===== config.mk =====
export PLATFORM = asap7
export DESIGN_NAME = fetch_stage_buffered
export DESIGN_NICKNAME = d
export VERILOG_FILES = /design/src/rtl/fetch_stage_buffered_pkg.sv /design/src/rtl/fetch_fifo.sv /design/src/rtl/fetch_stage_buffered.sv
export SDC_FILE = /design/constraint.sdc
export NUM_CORES = 2
export LEC_CHECK = 0
export ABC_AREA = 1
export BUFFER_PORTS_ARGS = -buffer_cell BUFx2_ASAP7_75t_R
export CELL_PAD_IN_SITES_DETAIL_PLACEMENT = 2
export CELL_PAD_IN_SITES_GLOBAL_PLACEMENT = 2
export CORE_MARGIN = 0.5
export CORE_UTILIZATION = 46
export CORNER = BC
export CTS_BUF_LIST = BUFx16f_ASAP7_75t_R
export CTS_CLUSTER_SIZE = 10
export DETAILED_ROUTE_END_ITERATION = 12
export GPL_ROUTABILITY_DRIVEN = 0
export GPL_TIMING_DRIVEN = 0
export PLACE_DENSITY_LB_ADDON = 0.1
export SLEW_MARGIN = 20
export SYNTH_ARGS = -nofsm -noshare
export SYNTH_HDL_FRONTEND = slang
export SYNTH_HIERARCHICAL = 1
export SYNTH_MINIMUM_KEEP_SIZE = 0
export SYNTH_SLANG_ARGS = --single-unit

===== constraint.sdc =====
# times in ps, capacitances in fF
create_clock -name clock -period 540 [get_ports clock]
set_input_delay 108 -clock clock [delete_from_list [all_inputs] [get_ports clock]]
set_output_delay 108 -clock clock [all_outputs]
set_load 5 [all_outputs]

===== src/rtl/fetch_stage_buffered_pkg.sv =====
// Shared types and helpers for the buffered fetch stage.
// Default widths, default reset PC, and an index-width helper.
package fetch_stage_buffered_pkg;

  localparam int ADDR_W_DEF = 8;
  localparam int INST_W_DEF = 8;
  localparam int unsigned RESET_PC_DEF = 0;

  typedef struct packed {
    logic [ADDR_W_DEF-1:0] pc;
    logic [INST_W_DEF-1:0] inst;
  } fetch_entry_t;

  function automatic int clog2(input int n);
    int r;
    r = 0;
    while ((1 << r) < n) r++;
    return r;
  endfunction

endpackage


===== src/rtl/fetch_fifo.sv =====
// Synchronous FIFO for fetch entries: head data is read combinationally, 0-cycle read latency.
// Flush or reset empties it; flush wins over push; the caller must not push when full or pop when empty.
module fetch_fifo
  import fetch_stage_buffered_pkg::*;
#(
  parameter int WIDTH = 16,
  parameter int DEPTH = 2,
  localparam int PTR_W = (DEPTH > 1) ? clog2(DEPTH) : 1,
  localparam int CNT_W = clog2(DEPTH + 1)
) (
  input  logic             clock,
  input  logic             reset,
  input  logic             flush,
  input  logic             push,
  input  logic [WIDTH-1:0] push_dat,
  input  logic             pop,
  output logic [CNT_W-1:0] count,
  output logic [WIDTH-1:0] head_dat
);

  logic [WIDTH-1:0] slots [DEPTH];
  logic [PTR_W-1:0] rd_ptr;
  logic [PTR_W-1:0] wr_ptr;

  // DEPTH need not be a power of two, so pointers wrap explicitly.
  function automatic logic [PTR_W-1:0] ptr_inc(input logic [PTR_W-1:0] p);
    return (p == PTR_W'(DEPTH - 1)) ? '0 : p + PTR_W'(1);
  endfunction

  always_ff @(posedge clock) begin
    if (reset || flush) begin
      rd_ptr <= '0;
      wr_ptr <= '0;
      count  <= '0;
    end else begin
      if (push) wr_ptr <= ptr_inc(wr_ptr);
      if (pop)  rd_ptr <= ptr_inc(rd_ptr);
      if (push && !pop)      count <= count + CNT_W'(1);
      else if (pop && !push) count <= count - CNT_W'(1);
    end
  end

  always_ff @(posedge clock) begin
    if (push && !flush && !reset) slots[wr_ptr] <= push_dat;
  end

  assign head_dat = slots[rd_ptr];

endmodule


===== src/rtl/fetch_stage_buffered.sv =====
// Instruction fetch: PC, 1-cycle synchronous imem, fetch buffer with valid/ready to decode.
// Fetch latency 2 cycles; issue stalls when buffer plus in-flight read would exceed BUF_DEPTH.
module fetch_stage_buffered
  import fetch_stage_buffered_pkg::*;
#(
  parameter int ADDR_W = ADDR_W_DEF,
  parameter int INST_W = INST_W_DEF,
  parameter int DEPTH = 256,
  parameter int BUF_DEPTH = 2,
  parameter int unsigned RESET_PC = RESET_PC_DEF
) (
  input  logic              clock,
  input  logic              reset,
  input  logic              redirect_valid,
  input  logic [ADDR_W-1:0] redirect_pc,
  input  logic              inst_ready,
  output logic              inst_valid,
  output logic [INST_W-1:0] inst,
  output logic [ADDR_W-1:0] inst_pc,
  output logic [ADDR_W-1:0] pc_next,
  input  logic              imem_we,
  input  logic [ADDR_W-1:0] imem_waddr,
  input  logic [INST_W-1:0] imem_wdata
);

  localparam int IDX_W = clog2(DEPTH);
  localparam int CNT_W = clog2(BUF_DEPTH + 1);
  localparam logic [ADDR_W-1:0] RESET_PC_V = ADDR_W'(RESET_PC);

  typedef struct packed {
    logic [ADDR_W-1:0] pc;
    logic [INST_W-1:0] inst;
  } entry_t;

  logic [ADDR_W-1:0] pc_q;
  logic [ADDR_W-1:0] req_pc_q;
  logic              req_q;
  logic [INST_W-1:0] rd_q;
  logic [INST_W-1:0] imem [DEPTH];
  logic [CNT_W-1:0]  fifo_count;
  entry_t            head;
  entry_t            push_entry;
  logic              has_data;
  logic              pop;
  logic              issue;

  assign has_data = !reset && (fifo_count != '0);
  assign pop      = has_data && inst_ready;
  // Slots already owed: buffered entries plus the read in flight, minus what leaves now.
  assign issue    = !reset && !redirect_valid &&
                    ((int'(fifo_count) + int'(req_q) - int'(pop)) < BUF_DEPTH);

  always_comb begin
    pc_next = pc_q;
    if (reset)               pc_next = RESET_PC_V;
    else if (redirect_valid) pc_next = redirect_pc;
    else if (issue)          pc_next = pc_q + ADDR_W'(1);
  end

  always_ff @(posedge clock) begin
    if (reset) begin
      pc_q  <= RESET_PC_V;
      req_q <= 1'b0;
    end else begin
      pc_q  <= pc_next;
      req_q <= issue;
    end
    if (issue) req_pc_q <= pc_q;
  end

  // Read-before-write: a same-cycle write to the issued address returns the old word.
  always_ff @(posedge clock) begin
    if (imem_we) imem[imem_waddr[IDX_W-1:0]] <= imem_wdata;
    if (issue)   rd_q <= imem[pc_q[IDX_W-1:0]];
  end

  generate
    if (IDX_W < ADDR_W) begin : g_waddr_hi
      logic unused_waddr_hi;
      assign unused_waddr_hi = ^imem_waddr[ADDR_W-1:IDX_W];
    end
  endgenerate

  assign push_entry = '{pc: req_pc_q, inst: rd_q};

  fetch_fifo #(
    .WIDTH(ADDR_W + INST_W),
    .DEPTH(BUF_DEPTH)
  ) u_fifo (
    .clock   (clock),
    .reset   (reset),
    .flush   (redirect_valid),
    .push    (req_q),
    .push_dat(push_entry),
    .pop     (pop),
    .count   (fifo_count),
    .head_dat(head)
  );

  assign inst_valid = has_data;
  assign inst       = has_data ? head.inst : '0;
  assign inst_pc    = has_data ? head.pc : '0;

  a_no_overflow: assert property (@(posedge clock) disable iff (reset)
    (int'(fifo_count) + int'(req_q)) <= BUF_DEPTH);

endmodule


# == Word-level counts from Yosys, hierarchy flattened ==
# Memories as Yosys holds them, arrays and structs flattened. A register that Yosys moved wholly into a read port is not among the register bits.
# Index checks and enable logic that the tools add are counted.
# totals
regBits,21
ram_bits,2080
out_inout_bits,25
mem_count,2
input_bits,29
word_cells,46
# op_classes
n_mux,15
n_reduce_logical,15
n_lt_le_gt_ge,1
addsub,7
# memory_table
memory,words,word_bits,read_ports,rd_ports_with_merged_regs,write_ports,line_no,source
imem,256,8,1,1,1,fetch_stage_buffered.sv:39,logic [INST_W-1:0] imem [DEPTH];
u_fifo.slots,2,16,1,1,1,fetch_fifo.sv:21,logic [WIDTH-1:0] slots [DEPTH];
# op_table
op,n
$mux W8,5
$add A8 B1 Y8 const B,1
$logic_and A1 B1 Y1,8
$mux W1,8
$logic_not A1 Y1,4
$lt A4 B3 Y1 const B,1
$mux W2,2
$reduce_bool A2 Y1,2
$sub A3 B1 Y4,1
$add A2 B1 Y3,1
$add A1 B1 Y1 const B,2
$add A2 B1 Y2 const B,1
$sub A2 B1 Y2 const B,1
$logic_or A1 B1 Y1,1

# == Logic depth before layout (Yosys ltp) ==
# logic_depth
depth_word,9
mapped_depth,15
depth_no_buf,11

# == Hierarchy ==
# Netlist, hierarchy kept.
# modules_own_cells
mod,n_inst,area_each_um2,cells_each,seq_area_each_um2
fetch_stage_buffered,1,1503.927,12106,604.487
fetch_fifo,1,24.611,184,10.789

# == Worst setup path after synthesis ==
# No wires, ideal clock.
# synth_path
path_kind,in2out
from,in reset
to,out pc_next[6]
setup_slack_ps,149.1
n_path_buf,2
t_arrival_ps,282.9
path_stages,10
required_time_ps,432.0
path_cell_list,INVx3 > OA21x2 > BUFx6f > AND3x1 > OA211x2 > NAND2x2 > BUFx6f > NAND2x1 > OAI21x1 > OA21x2
# synth_between
elab_chain_cells,9
elab_cells_between_ends,10
cone_classes,add/sub (1); order compare (1); mux (3); reduce/logical (5)
# synth_lines
element,line_no,source
from (decl),fetch_stage_buffered.sv:13,"input logic reset,"
$logic_not A1 Y1,"fetch_stage_buffered.sv:47, fetch_stage_buffered.sv:50",
$logic_and A1 B1 Y1,fetch_stage_buffered.sv:47,assign has_data = !reset && (fifo_count != '0);
$logic_and A1 B1 Y1,fetch_stage_buffered.sv:48,assign pop = has_data && inst_ready;
$sub A3 B1 Y4,fetch_stage_buffered.sv:51,((int'(fifo_count) + int'(req_q) - int'(pop)) < BUF_DEPTH);
$lt A4 B3 Y1,fetch_stage_buffered.sv:51,
$logic_and A1 B1 Y1,fetch_stage_buffered.sv:50,assign issue = !reset && !redirect_valid &&
$mux W8,fetch_stage_buffered.sv:57,else if (issue) pc_next = pc_q + ADDR_W'(1);
$mux W8,fetch_stage_buffered.sv:56,else if (redirect_valid) pc_next = redirect_pc;
$mux W8 *,fetch_stage_buffered.sv:55,if (reset) pc_next = RESET_PC_V;
to (decl),fetch_stage_buffered.sv:20,"output logic [ADDR_W-1:0] pc_next,"
# Mark *: on every way between the ends. The rest lies on a longest branch, timed or not.

# == Worst setup path in the final report ==
# layout_path
from,reg pc_q[2]
to,out pc_next[5]
# layout_between
elab_chain_cells,4
# layout_lines
element,line_no,source
from (decl),fetch_stage_buffered.sv:35,logic [ADDR_W-1:0] pc_q;
from (signal assigned),fetch_stage_buffered.sv:65,pc_q <= pc_next;
$add A8 B1 Y8,fetch_stage_buffered.sv:57,
$mux W8,fetch_stage_buffered.sv:57,
$mux W8,fetch_stage_buffered.sv:56,
$mux W8,fetch_stage_buffered.sv:55,
# No other way between the ends.

==> flow_metrics.py <==
metrics = {
    "outcome": {
        "status": "finished, violations left",
        "violations": "setup timing",
    },
    "synthesis": {
        "synth_comb_area_leader": "compound AO/OA/AOI/OAI gates",
        "synth_adder_area_share": 0,
        "yosys_warnings": 33,
        "synth-xor-area-share": 0.00105,
        "ys_top_cells_by_count": "DFFHQNx1 (2110), NAND2x1 (2061), OA21x2 (1731)",
        "seq_area_frac_synth": 0.403,
        "synth.cell_area_mm2": 0.00153,
        "synth_fp_nets": 12319,
        "synth_area_per_cell_um2": 0.124,
        "synthSimpleGateAreaFrac": 0.208,
        "yosysUniqueCellTypes": 33,
        "yosysTopAreaCell": "DFFHQNx1",
        "synth_flop_cell": "DFFHQNx1",
        "synth_most_common_cell": "DFFHQNx1",
        "netlist_instances": 12290,
        "synth_top_area_share": 0.403,
        "synth_compound_area_frac": 0.305,
        "yosys-top-cells-area": "DFFHQNx1 (40%), NAND2x1 (12%), OA21x2 (12%)",
        "async_reset_ff_frac": 0,
        "ys_ff_latch": 2110,
    },
    "floorplan": {
        "die_x_um": 58.6,
        "die_h_um": 58.6,
        "design.portCount": 54,
        "dieArea_mm2": 0.00344,
        "rows": 213,
        "core_mm2": 0.00331,
        "start_util": 0.462,
    },
    "sta": {
        "slew_violations": 0,
        "timing.final.crit_share": 1.02,
        "setup_violations": 2,
        "setup_ws_ps": -12.0,
        "timing.final.crit_period_ps": 552,
        "max_freq_mhz": 1810,
        "rsz0062_at_grt": "no",
        "hold_viol": 0,
        "clock_skew_ps": 12.3,
        "worst_pin_slew_ps": 193,
        "relSlewSlack": 0.397,
    },
    "job": {
        "maxCapViolCount": 0,
    },
    "routing": {
        "viasPerCell": 9.92,
        "ant_nets": 0,
        "drc": 0,
        "drt_pre_antenna_iters": 6,
        "wl_um": 77100,
        "first_iter_violations": 2453,
        "wl_per_cell_um": 5.83,
        "vias": 131218,
    },
    "cts": {
        "htreeDepth": 4,
        "cts_hold_buf": 0,
        "cts_buffers": 232,
        "cts-resized-gates": 3,
        "ctsRootBufferMaster": "BUFx16f",
        "path_clk_slew_ps": 9,
        "tritoncts": "done",
        "cts_buffer_depth": 4,
        "postCtsSetupBuffers": 0,
        "cts_num_sinks": 2110,
        "clk_latency_ps": 103,
    },
    "final_layout": {
        "syn2layout_area_growth_pct": 6.59,
        "final_util": 0.492,
        "num_antenna_cells": 0,
        "fin_cells": 13225,
        "fin_nets": 12603,
        "drive_gt1_frac": 0.253,
    },
    "global_routing": {
        "overflow": 0,
        "grtUsageTotal": 0.259,
        "grt_start_max_net_pins": 20,
        "grt_pass1_wl_um": 96500,
        "grt_pass1_vias": 108169,
    },
    "worst_hold_path": {
        "hold_depth": 3,
        "hold_class": "input port to flop",
    },
    "power_and_ir_drop": {
        "combPwrFrac": 0.182,
        "cellLeakagePower_nw": 1100,
        "power_frac_seq": 0.409,
        "power.switching_mw": 4.76,
        "powerDensity_mw_per_mm2": 9990,
        "p_int_mw": 11.5,
        "p_sw_frac": 0.293,
        "power.clock.fraction": 0.409,
        "worst_ir_drop_vdd_uv": 5280,
    },
    "place": {
        "dp_cells": 12982,
        "dpl.hpwl_um": 55200,
        "port_buffers": 51,
    },
    "critical_path": {
        "required_ps": 432,
        "crit_arrival_ps": 444,
        "rr_worst_depth": 11,
        "cp_max_fo": 10,
        "worstSetupPathType": "flop to output pin",
        "start_kind": "flop",
        "end_kind": "output pin",
    },
}
-- cells in the final DEF (no fill, tap or decap), types with 2 or more instances in the layout --
| cell | instances |
|---|---|
| NOR2x2 | 3 |
| AOI21x1 | 668 |
| NAND2x1 | 2061 |
| AND5x1 | 2 |
| INVx8 | 3 |
| BUFx3 | 282 |
| BUFx4 | 16 |
| OA22x2 | 3 |
| BUFx5 | 12 |
| AND3x1 | 56 |
| OR2x2 | 21 |
| OA21x2 | 1731 |
| OAI21x1 | 533 |
| OAI22x1 | 26 |
| BUFx16f | 236 |
| NOR2x1 | 1354 |
| DFFHQNx1 | 2109 |
| INVx4 | 2 |
| INVx3 | 4 |
| NAND2x2 | 34 |
| AOI211x1 | 26 |
| BUFx12f | 9 |
| AND2x4 | 2 |
| INVx1 | 965 |
| BUFx6f | 54 |
| AO21x1 | 1603 |
| XOR2x2 | 10 |
| CKINVDCx20 | 2 |
| BUFx2 | 649 |
| AND2x2 | 69 |
| CKINVDCx12 | 3 |
| BUFx4f | 30 |
-- sequential cells by signal (all words and copies together), names as in the netlist, named ones only --
signal / count
imem: 2048
u_fifo/slots: 32
pc_q: 8
rd_q: 8
req_pc_q: 8
u_fifo/count: 2
req_q: 1
u_fifo/rd_ptr: 1
u_fifo/wr_ptr: 1
-- metal layers --
layer	wire length, µm	up-vias	GRT usage
M7	38	-	0.000833
M6	172	6	0.00117
M5	5170	147	0.104
M4	15000	2359	0.172
M3	33700	13276	0.488
M2	23000	75245	0.519
M1	-	40185	-
-- cells by family (layout without fill, tap and decap cells) --
logic type / Yosys count / count (layout)
and+or+nand+nor: 3605 / 3605
DFF: 2110 / 2110
AOI/OAI and AO/OA: 4591 / 4591
buffers and inverters: 1974 / 2268
xor gates and xnor gates: 10 / 10
-- per-stage QoR --
stage	hold slack, ps	area, µm²	power (mW)	setup WS [ps]	setup TNS, ps
after floorplan	34.1	1530	8.79	149	0
after global placement	36.1	1550	9.59	79.7	0
after detailed placement	36.3	1550	9.62	76.6	0
after CTS	6.97	1630	16.1	0.989	0
after global routing	19.0	1630	16.4	0.223	0
final	24.6	1630	16.3	-12.0	-17.5
-- final timing paths --
kind / start / slack (ps) / endpoint
min reg2reg: u_fifo/slots[1][9] / 36 / u_fifo/slots[1][9]
max: pc_q[2] / -12 / pc_next[5]
min: redirect_pc[2] / 25 / pc_q[2]
max reg2reg: pc_q[2] / 97 / rd_q[2]
-- layout make-up --
| type | count | area (µm²) |
|---|---|---|
| Fill cell | 21623 | 1680 |
| Multi-Input combinational cell | 8206 | 785 |
| Buffer | 1001 | 85.0 |
| Clock buffer | 236 | 75.7 |
| Sequential cell | 2110 | 615 |
| Tap cell | 641 | 18.7 |
| Timing Repair Buffer | 51 | 3.72 |
| Clock inverter | 8 | 2.68 |
| Inverter | 972 | 42.7 |
-- critical path: stages (launching register included) --
cell      delay (ps)
DFFHQNx1          34
BUFx3             21
BUFx2             36
BUFx2             54
OR5x1             49
XOR2x2            23
OAI21x1           20
OA21x2            23
BUFx2             19
-- power groups by stage --
stage	logic, mW	registers [mW]	clock network [mW]
floorplan	2.01	6.77	0
global placement	2.79	6.79	0
detailed placement	2.82	6.80	0
CTS	2.83	6.66	6.56
global route	2.93	6.66	6.78
finish	2.96	6.65	6.66
No activity file was read; power rests on OpenSTA's default activity.
